File: src/rtl/uart_tx_arbiter.sv
// Round-robin arbiter that merges several byte-stream requesters onto one UART
// serializer. It grants whole messages and inserts a fixed idle gap between them.
module uart_tx_arbiter #(
    parameter int NUM_REQ     = 3,
    parameter int MAX_MSG_LEN = 72,
    parameter int GAP_CYCLES  = 234,
    parameter int STALL_MAX   = 4096
) (
    input  logic                   clk,
    input  logic                   rst_n,
    input  logic [NUM_REQ-1:0]     req_valid,
    input  logic [8*NUM_REQ-1:0]   req_data,
    input  logic [NUM_REQ-1:0]     req_last,
    output logic [NUM_REQ-1:0]     req_ready,
    output logic                   tx_valid,
    output logic [7:0]             tx_data,
    input  logic                   tx_ready,
    output logic [NUM_REQ-1:0]     grant,
    output logic                   busy,
    output logic                   trunc_err,
    output logic                   stall_err,
    output logic [1:0]             err_src
);
    localparam int IW = $clog2(NUM_REQ);
    localparam int SW = $clog2(STALL_MAX + 1);
    localparam int GW = $clog2(GAP_CYCLES + 2);

    typedef enum logic [1:0] {IDLE, XFER, GAP} state_t;

    state_t          state;
    logic [IW-1:0]   own;
    logic [IW-1:0]   ptr;
    logic [IW-1:0]   win;
    logic            found;
    logic [7:0]      byte_cnt;
    logic [SW-1:0]   stall_cnt;
    logic [GW-1:0]   gap_cnt;
    logic            in_xfer;
    logic            own_valid;
    logic            own_last;
    logic            xfer_fire;
    logic            len_hit;
    logic            stall_hit;

    // Search starts just after the last owner so every requester gets a turn.
    always_comb begin
        found = 1'b0;
        win   = ptr;
        for (int k = 1; k <= NUM_REQ; k++) begin
            if (!found && req_valid[IW'((int'(ptr) + k) % NUM_REQ)]) begin
                found = 1'b1;
                win   = IW'((int'(ptr) + k) % NUM_REQ);
            end
        end
    end

    assign in_xfer   = (state == XFER);
    assign own_valid = req_valid[own];
    assign own_last  = req_last[own];
    assign tx_valid  = in_xfer && own_valid;
    assign tx_data   = in_xfer ? req_data[8*own +: 8] : 8'h00;
    assign xfer_fire = tx_valid && tx_ready;
    assign len_hit   = (byte_cnt == 8'(MAX_MSG_LEN - 1));
    assign stall_hit = in_xfer && !own_valid && (stall_cnt == SW'(STALL_MAX - 1));

    always_comb begin
        req_ready      = '0;
        req_ready[own] = in_xfer && tx_ready && own_valid;
    end

    always_ff @(posedge clk or negedge rst_n) begin
        if (!rst_n) begin
            state     <= IDLE;
            grant     <= '0;
            own       <= '0;
            ptr       <= IW'(NUM_REQ - 1);
            byte_cnt  <= '0;
            stall_cnt <= '0;
            gap_cnt   <= '0;
            busy      <= 1'b0;
            trunc_err <= 1'b0;
            stall_err <= 1'b0;
            err_src   <= '0;
        end else begin
            trunc_err <= 1'b0;
            stall_err <= 1'b0;
            case (state)
                IDLE: begin
                    if (found) begin
                        state     <= XFER;
                        grant     <= NUM_REQ'(1) << win;
                        own       <= win;
                        busy      <= 1'b1;
                        byte_cnt  <= '0;
                        stall_cnt <= '0;
                    end
                end
                XFER: begin
                    stall_cnt <= own_valid ? '0 : stall_cnt + 1'b1;
                    if (xfer_fire)
                        byte_cnt <= byte_cnt + 8'd1;
                    if ((xfer_fire && (own_last || len_hit)) || stall_hit) begin
                        ptr     <= own;
                        grant   <= '0;
                        gap_cnt <= '0;
                        if (GAP_CYCLES == 0) begin
                            state <= IDLE;
                            busy  <= 1'b0;
                        end else begin
                            state <= GAP;
                        end
                        // A real last byte wins over the length limit.
                        if (stall_hit) begin
                            stall_err <= 1'b1;
                            err_src   <= 2'(own);
                        end else if (!own_last) begin
                            trunc_err <= 1'b1;
                            err_src   <= 2'(own);
                        end
                    end
                end
                GAP: begin
                    gap_cnt <= gap_cnt + 1'b1;
                    if (gap_cnt == GW'(GAP_CYCLES - 1)) begin
                        state <= IDLE;
                        busy  <= 1'b0;
                    end
                end
                default: state <= IDLE;
            endcase
        end
    end
endmodule

File: config.mk
export PLATFORM = asap7
export DESIGN_NAME = uart_tx_arbiter
export DESIGN_NICKNAME = d
export VERILOG_FILES = /design/src/rtl/uart_tx_arbiter.sv
export SDC_FILE = /design/constraint.sdc
export NUM_CORES = 1
export LEC_CHECK = 0
export ABC_AREA = 1
export BUFFER_PORTS_ARGS = -buffer_cell BUFx2_ASAP7_75t_R
export CAP_MARGIN = 20
export CORE_ASPECT_RATIO = 0.7
export CORE_MARGIN = 2
export CORE_UTILIZATION = 50
export CORNER = BC
export CTS_BUF_LIST = BUFx8_ASAP7_75t_R
export DETAILED_ROUTE_END_ITERATION = 7
export PLACE_DENSITY = 0.76
export SETUP_SLACK_MARGIN = 15.0
export SLEW_MARGIN = 20
export SYNTH_ARGS = -nofsm -noshare
export SYNTH_HDL_FRONTEND = slang
export SYNTH_SLANG_ARGS = --single-unit
File: constraint.sdc
# times in ps, capacitances in fF
create_clock -name clk -period 250 [get_ports clk]
set_clock_uncertainty 15 [all_clocks]
set_input_delay 12.5 -clock clk [delete_from_list [all_inputs] [get_ports clk]]
set_output_delay 12.5 -clock clk [all_outputs]
set_load 0.5 [all_outputs]
# Yosys cells after proc, flatten, opt, wreduce, memory -nomap -nowiden
# Index checks and enable logic that the tools add are counted.
[word_totals]
regBits = 43
[op_classes]
addsub = 6
div = 3
n_lt_le_gt_ge = 5
eq_ne = 10
shifts = 2
mux = 49
n_bitwise = 1
n_reduce_logical = 28
[ops]
columns = ["cell", "count"]
rows = [
  ["32-bit by 3-bit remainder unit with 32-bit output, second input constant", 3],
  ["8-bit two-way mux", 4],
  ["8-bit one-hot mux with 2 select lines", 2],
  ["13-bit two-way mux", 2],
  ["13-bit one-hot mux with 2 select lines", 1],
  ["24-bit by 6-bit variable part select with 8-bit output", 1],
  ["1-bit two-way mux", 21],
  ["8-bit by 1-bit adder with 8-bit output, second input constant", 2],
  ["2-bit two-way mux", 8],
  ["3-bit AND reduction", 5],
  ["13-bit by 1-bit adder with 13-bit output, second input constant", 1],
  ["13-bit by 12-bit == test with 1-bit output, second input constant", 1],
  ["2-bit by 4-bit < comparator with 1-bit output, second input constant", 3],
  ["1-bit binary-select mux with 2-bit select", 5],
  ["1-bit logical AND", 10],
  ["8-bit by 7-bit == test with 1-bit output, second input constant", 1],
  ["8-bit == test, second input constant", 1],
  ["2-bit AND reduction", 4],
  ["2-bit by 2-bit adder with 3-bit output, second input constant", 2],
  ["3-bit two-way mux", 2],
  ["2-bit by 1-bit inequality test with 1-bit output, second input constant", 3],
  ["2-bit one-hot mux with 3 select lines", 1],
  ["3-bit one-hot mux with 2 select lines", 1],
  ["2-bit nonzero test", 3],
  ["13 further kinds", 17],
]

# Longest topological paths before layout
# Gate-level depths: netlist of run 1.
[depth]
word_depth = 15
depth_mapped = 12
ltp_nobuf = 12

# Worst setup path after synthesis of run 1
# No wires, ideal clock.
[synth_path]
kind = "reg2reg"
start = "reg own[1]"
end = "reg gap_cnt[1]"
setup_time_ps = 15.4
t_arrival_ps = 213.7
path_slack_ps = 5.9
stages_incl_launch_ff = 13
path_buffers = 0
cell_sequence = "DFFASRHQNx1 -> INVx3 -> NOR2x1 -> NAND2x1 -> NAND2x2 -> NOR2x2 -> NAND2x2 -> NOR2x2 -> NAND2x2 -> NAND2x2 -> NOR2x2 -> INVx3 -> OAI21x1"
[synth_via]
elab_chain_len = 8
[synth_lines]
columns = ["element", "line_no", "rtl"]
rows = [
  ["start: declaration", "31", "logic [IW-1:0] own;"],
  ["start signal: assignment", "92", "own <= win;"],
  ["1-bit binary-select mux with 2-bit select", "58", "assign own_valid = req_valid[own];"],
  ["1-bit two-way mux (not written as such)", "58", ""],
  ["1-bit logical AND / 1-bit zero test (equally long branches)", "60, 64", ""],
  ["1-bit logical AND (on tied branches)", "62, 64", ""],
  ["1-bit logical AND (on tied branches)", "102, 64", ""],
  ["1-bit logical OR (*)", "102", "if ((xfer_fire && (own_last || len_hit)) || stall_hit) begin"],
  ["2-bit by 1-bit inequality test with 1-bit output (no line) (*)", "-", ""],
  ["2-bit AND reduction (no line) (*)", "-", ""],
  ["end signal: assignment", "123", "gap_cnt <= gap_cnt + 1'b1;"],
  ["end: declaration", "37", "logic [GW-1:0] gap_cnt;"],
]
# Every way passes the cells marked *; elsewhere a longest branch is shown, timed or not. The select of a mux whose other input is x is not followed.
# A chain may end at the register's enable or synchronous reset.

# Worst setup path after layout of run 1
[layout_path]
start = "reg own[1]"
end = "out req_ready[2]"
[layout_via]
elab_chain_len = 5
[layout_lines]
columns = ["element", "line_no", "rtl"]
rows = [
  ["2-bit by 3-bit < comparator with 1-bit output (not written as such) / 2-bit by 1-bit >= comparator with 1-bit output (equally long branches)", "68", "req_ready[own] = in_xfer && tx_ready && own_valid;"],
  ["1-bit logical AND", "68", ""],
  ["1-bit two-way mux (not written as such)", "68", ""],
  ["1-bit demux with 2-bit select", "68", ""],
  ["3-bit AND (no line) (*)", "-", ""],
  ["end: declaration", "14", "output logic [NUM_REQ-1:0] req_ready,"],
]
# Marks and branches as above.

==> results of run 1 <==
synthesized netlist by cell type, types with 2 or more instances:
cell | instances | share of area
INVx2 | 4 | 0.0056
AND4x1 | 4 | 0.0099
DFFASRHQNx1 | 43 | 0.39
NAND2x1 | 27 | 0.057
NOR2x1 | 35 | 0.074
NOR3x1 | 3 | 0.012
AOI22x1 | 2 | 0.0070
NOR2x2 | 4 | 0.014
INVx3 | 3 | 0.0053
NAND3x1 | 3 | 0.012
NAND2x2 | 6 | 0.021
AOI21x1 | 7 | 0.020
AND2x2 | 18 | 0.038
AO21x1 | 34 | 0.072
XOR2x2 | 3 | 0.012
AO22x1 | 8 | 0.025
OA21x2 | 10 | 0.025
OR4x1 | 5 | 0.012
AND3x1 | 19 | 0.040
AND2x4 | 2 | 0.0070
OAI21x1 | 15 | 0.042
AOI211x1 | 2 | 0.0084
BUFx2 | 4 | 0.0070
INVx1 | 47 | 0.050
worst register-to-register path, delay by kind of cell (launching register included):
family          cells  stage delay (ps)
simple gates        9              114
flops               1               53
buf+inv             2               32
compound gates      1               12
stage by stage:
step,cell area [um2],worst slack (ps)
after CTS,51.6,9.06
after floorplan,43.4,7.67
after detailed placement,49.3,8.49
after global placement,49.3,11.8
after global routing,52.1,2.32
final,52.1,7.88
routing by layer:
metal	up-vias	GRT usage
M1	1246	-
M2	1733	0.137
M3	194	0.115
M4	54	0.0158
M5	0	0.0279
M6	0	0
M7	-	0
cell type report:
type	instances	area, um2
well taps	54	1.57
tie cells	43	1.88
repair buffers	80	6.23
fillers	443	26.6
inverters	54	2.55
clock buffers	5	0.875
clock inverters	3	0.233
multi-input cells	215	22.5
flip-flops and latches	43	16.3
cells by family (layout without fill, tap and decap cells):
family | count (synthesis) | count (layout) | share of synthesized area
AND/OR/NAND/NOR | 130 | 130 | 0.307
AO/OA/AOI/OAI | 81 | 81 | 0.210
buffers and inverters | 60 | 142 | 0.0732
flip-flops | 43 | 43 | 0.394
XOR/XNOR | 4 | 4 | 0.0155
other | 1 | 43 | 0.00106
layout by cell type, fill, tap and decap left out:
cell,Yosys,routed
XOR2x2,3,3
NOR3x1,3,3
INVx4,0,1
AO21x1,34,34
OAI22x1,1,1
AND2x2,18,18
AND5x1,1,1
INVx2,4,7
NAND3x1,3,3
AND3x4,0,1
AO221x1,1,1
AOI22x1,2,2
DFFASRHQNx1,43,43
AO22x1,8,8
AND2x4,2,2
BUFx3,1,22
XNOR2x2,1,1
OR3x1,1,1
NAND2x1,27,25
OR5x1,1,1
BUFx8,0,5
OR4x1,5,5
INVx5,0,1
AND3x1,19,18
INVx1,47,45
AOI211x1,2,2
NAND2x2,6,8
NOR2x1,35,32
OAI21x1,15,15
NOR2x2,4,7
INVx3,3,3
OA22x2,1,1
TIEHIx1,1,43
BUFx6f,1,1
AND3x2,1,1
BUFx2,4,57
AOI21x1,7,7
AND4x1,4,4
OA21x2,10,10
flip-flops by register name (all words and copies together), names as in the netlist:
register / flops
grant: 3
stall_cnt: 13
ptr: 2
busy: 1
err_src: 2
trunc_err: 1
stall_err: 1
own: 2
byte_cnt: 8
state: 2
gap_cnt: 8
power breakdown:
group / switching [uW] / total, uW / internal (uW) / leakage, uW
Clock: 96.6 / 194 / 97.4 / 0.000924
Sequential: 0 / 177 / 177 / 0.00489
Combinational: 25.8 / 42.9 / 17.1 / 0.0255
Total: 122 / 414 / 291 / 0.0313
worst paths after layout:
kind                                                  end                 startpoint  slack (ps)  cells past startpoint
max in group asynchronous              own[1]$_DFFE_PN0P_                      rst_n         172                      5
worst max-delay path                         req_ready[2]         own[1]$_DFFE_PN0P_           8                      9
worst min-delay path                  trunc_err$_DFF_PN0_                req_last[0]           1                      4
worst max register to register       grant[0]$_DFFE_PN0P_         own[1]$_DFFE_PN0P_          13                     12
worst min register to register  stall_cnt[12]$_DFFE_PN0P_  stall_cnt[12]$_DFFE_PN0P_          24                      1
min in group asynchronous              ptr[1]$_DFFE_PN1P_                      rst_n           3                      5
repair_timing:
| action | 4_1_cts | 5_1_grt |
|---|---|---|
| setup buffers | 6 | 3 |
| setup endpoints to repair | 17 | 26 |
| endpoints found under the hold margin | 32 | 0 |
| hold buffers | 7 | 0 |
| pin swaps | 5 | 3 |
| gates resized for setup | 4 | 5 |
==> summary.txt, run 1 <==
Layout
  – Area grow syn2layout: 25.8%
  – Finished Layout Cells: 497
  – Post-route core utilization: 0.662
  – Nets: 475
  – # diodes: 0
  – Share of layout cells above drive strength 1: 0.336

STA
  – Worst Tran Pin Value: between 90 and 100 ps
  – Tmin final: ~240 ps
  – Final Cycle Share: 0.968
  – Fmax: roughly 4100 MHz
  – Pins Over Slew Limit: 0
  – Final setup fails: 0
  – Fin Hold WS: approximately 1.1 ps
  – Sum Neg Setup Slack: 0 ps
  – RSZ-0062 raised after global routing: true
  – Max_slew headroom: 0.705
  – Final Hold Viols: 0

Critical path
  – Buf/Inv on CP: 3
  – CP delay by family, top: simple AND/OR/NAND/NOR gates
  – CP peak stage delay: 53 ps
  – Crit-path slowest cell: DFFASRHQNx1
  – Critical Path AT: ~210 ps
  – Crit-path max FO: 5
  – Worst Setup End Kind: output port
  – Critical path, cell by cell: INVx3 > NOR2x2 > NAND2x2 > NAND2x2 > NOR2x2 > NOR3x1 > BUFx3 > AND2x2 > BUFx2
  – Setup CP Type: register to output port
  – Startpoint Class: register
  – Data required, critical path: about 220 ps

Place
  – RD Place Congestion: around 0.55
  – DP HPWL: about 690 um
  – Placed instance count: approximately 470
  – Port buffer count: 52

Floorplan
  – Die span in y: approximately 12 um
  – IO Pins: 53
  – Cell Rows: 27
  – Initial Util: 0.526
  – Die area: roughly 170 um2
  – Core box area: between 70 and 80 um2
  – Chip width: 14.9 um

Drt
  – DR WL M3: about 400 um
  – WL per Instance: roughly 1.8 um
  – M2 WL: 338 um
  – DRT Pass-1 Iters: 2
  – Vias: 3227
  – Routed Antenna Nets: 0
  – DRC viols: 0
  – Total wire length: just under 900 um
  – DRT iter0 DRCs: 65
  – M4 WL: 68 um
  – Top sig layer: M5
  – Avg Vias per Cell: 6.49

Pwr
  – Leak: 0.0313 uW
  – Pwr Density: 7940 nW/um2
  – Pwr Total: slightly above 400 uW
  – Max VDD drop: around 4 mV

Clocking
  – Inserted Clock Buffers: 5
  – CTS clk-pin slew, worst paths: roughly 14 ps
  – CTS tree: done
  – Root Driver: BUFx8
  – # H-tree levels: 2
  – Clk sinks: 43
  – Skew-Pair Late Insertion Delay: ~37 ps
  – CTS Buffer Depth: 2

Synth
  – Async SR Flop Fraction: 1.00
  – Syn_area_per_cell: approximately 0.13 um2
  – Yosys reg bits: 43
  – Cell Area, Synth: ~41 um2
  – Yosys warning count: 1
  – Post-Synthesis Cells: ~320
  – Seq/Total Area, Yosys: 0.394
  – Cell variety after synth: 35
  – Predominant post-synthesis flop cell: DFFASRHQNx1

GRT
  – Gr usage total: 0.0606
  – GRT Residual Overflow: 0
  – Vias in the first global route: roughly 2900
  – First-pass GRT wire length: around 1400 um
  – Largest net degree at the start of global routing: 30

Status
  – Status: completed

Hold path
  – Worst Hold Class: input pin to register

Flow run
  – MaxCap Viol Count: 0
No activity file was read; power rests on OpenSTA's default activity.
==> inputs of run 2 (changes only) <==
Settings changed: PLACE_DENSITY 0.76 to 0.73.
Clock period 250 ps to 275 ps, I/O delays scaled along.
==> summary.txt, run 2 (synthesized netlist as in run 1, its figures left out) <==
Status
  – Status: completed

Hold path
  – Hold Path End: trunc_err$_DFF_PN0_
  – Worst Hold Class: input pin to register
  – Hold depth: 4 (unchanged)
  – Min-delay src: req_last[2]

Layout
  – Commonest non-fill, non-tap cell in the layout: BUFx2
  – Final instance area: 50.4 um2 (-3.3%)
  – Area grow syn2layout: 21.6%
  – Biggest regs: stall_cnt x13, byte_cnt x8, gap_cnt x8
  – Post-route core utilization: 0.640 (-0.0220)
  – Largest Register: stall_cnt
  – Commonest cells after routing, fill and taps aside: BUFx2 (58), INVx1 (48), DFFASRHQNx1 (43), TIEHIx1 (43), NOR2x1 (35)
  – Nets: 462 (-2.7%)
  – Max reg flops: 13 (unchanged)
  – Fillers: 461 (+4.1%)
  – Share of layout cells above drive strength 1: 0.295 (-0.0410)
  – # diodes: 0 (unchanged)

Critical path
  – Buf/Inv on CP: 3 (unchanged)
  – R2R setup slack: 31 ps (+18 ps)
  – Startpoint Class: register
  – CP peak stage delay: 52 ps (about the same)
  – R2R Path End: gap_cnt[1]$_DFFE_PN0P_
  – Worst Setup End Kind: output port
  – Critical path, cell by cell: INVx3 > NOR2x1 > NAND2x1 > NAND2x2 > NOR2x2 > NOR3x1 > BUFx3 > AND2x2 > BUFx2
  – Critical R2R Launch: own[1]$_DFFE_PN0P_
  – Crit-path slowest cell: DFFASRHQNx1
  – Setup CP Type: register to output port
  – CP delay by family, top: simple AND/OR/NAND/NOR gates
  – Crit-path max FO: 5 (unchanged)
  – R2R cell count: 12 (unchanged)
  – Data required, critical path: 246 ps (+24 ps)
  – Critical Path AT: 218 ps (+3 ps)

Drt
  – Vias: 3064 (-5.1%)
  – WL per Instance: 1.69 um (-4.2%)
  – Total wire length: 819 um (-6.7%)
  – DRC viols: 0 (unchanged)
  – DRT iter0 DRCs: 70 (+7.7%)
  – Avg Vias per Cell: 6.33 (-2.5%)
  – Routed Antenna Nets: 0 (unchanged)
  – DRT Pass-1 Iters: 2 (unchanged)

Clocking
  – Inserted Clock Buffers: 5 (unchanged)
  – Skew-Pair Late Insertion Delay: 36 ps (about the same)
  – CTS Buffer Depth: 2 (unchanged)
  – Root Driver: BUFx8
  – Clk sinks: 43 (unchanged)
  – CTS clk-pin slew, worst paths: 12 ps (-2 ps)
  – # H-tree levels: 2 (unchanged)
  – CTS tree: done

GRT
  – Vias in the first global route: 2773 (-4.6%)
  – Most Crowded Layer GR: M2
  – Largest net degree at the start of global routing: 33 (+10%)
  – M4 usage: 0.0167 (+0.000890)
  – M2 usage: 0.131 (-0.00574)
  – Routing usage on M3: 0.108 (-0.00716)
  – GRT Residual Overflow: 0 (unchanged)
  – Gr usage total: 0.0571 (-0.00349)
  – First-pass GRT wire length: 1320 um (-4.8%)

STA
  – Sum Neg Setup Slack: 0 ps (unchanged)
  – Tmin final: approximately 250 ps
  – RSZ-0062 raised after global routing: false
  – Max_slew headroom: 0.748 (+0.0429)
  – Final Cycle Share: 0.897
  – Pins Over Slew Limit: 0 (unchanged)
  – Final setup fails: 0 (unchanged)
  – Fmax: between 4000 and 5000 MHz
  – Worst Tran Pin Value: 80.7 ps (-13.7 ps)
  – Final Hold Viols: 0 (unchanged)

Place
  – Placed inst area: 48.8 um2 (-0.95%)
  – DP HPWL: 678 um (-1.9%)
  – RD Place Congestion: 0.574 (+4.6%)
  – Port buffer count: 52 (unchanged)

Floorplan
  – Die area: 173 um2 (unchanged)
  – Initial Util: 0.526 (unchanged)
  – Chip width: 14.9 um (unchanged)
  – Core box area: 78.7 um2 (unchanged)
  – Die span in y: 11.6 um (unchanged)
  – Cell Rows: 27 (unchanged)
  – IO Pins: 53 (unchanged)

Pwr
  – Leak: 0.0290 uW (-7.2%)
  – Max VDD drop: 5.11 mV (+28%)
  – Pwr Density: 7150 nW/um2 (-9.9%)

Flow run
  – MaxCap Viol Count: 0 (unchanged)
## run 2: how the worst max path moves through the flow
stage | startpoint | endpoint | slack (ps) | cells after the start
final | own[1]$_DFFE_PN0P_ | req_ready[2] | 28 | 9
after CTS | state[1]$_DFFE_PN0P_ | req_ready[2] | 17 | 7
after global routing | own[1]$_DFFE_PN0P_ | req_ready[1] | 20 | 9
after detailed placement | own[1]$_DFFE_PN0P_ | gap_cnt[4]$_DFFE_PN0P_ | 25 | 12
after global placement | own[1]$_DFFE_PN0P_ | gap_cnt[1]$_DFFE_PN0P_ | 29 | 12
after floorplan | own[1]$_DFFE_PN0P_ | gap_cnt[1]$_DFFE_PN0P_ | 31 | 12
## run 2: layout make-up
class / count / area, um2 / area share
clock inverter: 3 / 0.146 / 0.00290
multi-input combinational: 215 / 22.0 / 0.438
tie: 43 / 1.88 / 0.0373
inverter: 54 / 2.52 / 0.0501
tap: 54 / 1.57 / 0.0313
timing repair buffer: 67 / 5.02 / 0.0996
clock buffer: 5 / 0.875 / 0.0174
sequential: 43 / 16.3 / 0.324
## run 2: what timing repair did
action / 4_1_cts / 5_1_grt
setup buffers: 0 / 1
hold endpoints to repair: 13 / 0
hold buffers: 6 / 0
setup endpoints to repair: 0 / 6
gates resized for setup: 0 / 1
## run 2: power breakdown
group	switching, uW	total, uW	leakage, uW	internal, uW
Clock	76.0	161	0.000826	85.3
Combinational	22.8	38.0	0.0233	15.2
Sequential	0	161	0.00489	161
Total	98.8	360	0.0290	261
## run 2: routing by layer
| layer | up-vias | wire length [um] |
|---|---|---|
| M1 | 1220 | - |
| M6 | 0 | 0 |
| M4 | 54 | 65 |
| M5 | 0 | 60 |
| M7 | - | 0 |
| M3 | 163 | 367 |
| M2 | 1627 | 326 |
## run 2: metrics by stage
step	std cells	setup slack [ps]	hold slack (ps)	power, uW
floorplan	361	30.9	-27.0	184
global placement	469	29.4	3.07	200
detailed placement	469	24.7	2.95	201
CTS	483	17.4	1.27	362
global route	484	19.8	2.87	372
finish	484	28.4	1.65	360
## run 2: worst min-delay path, stage by stage
cell,delay (ps)
BUFx2,10
AND3x1,17
AOI211x1,9
AND3x2,15
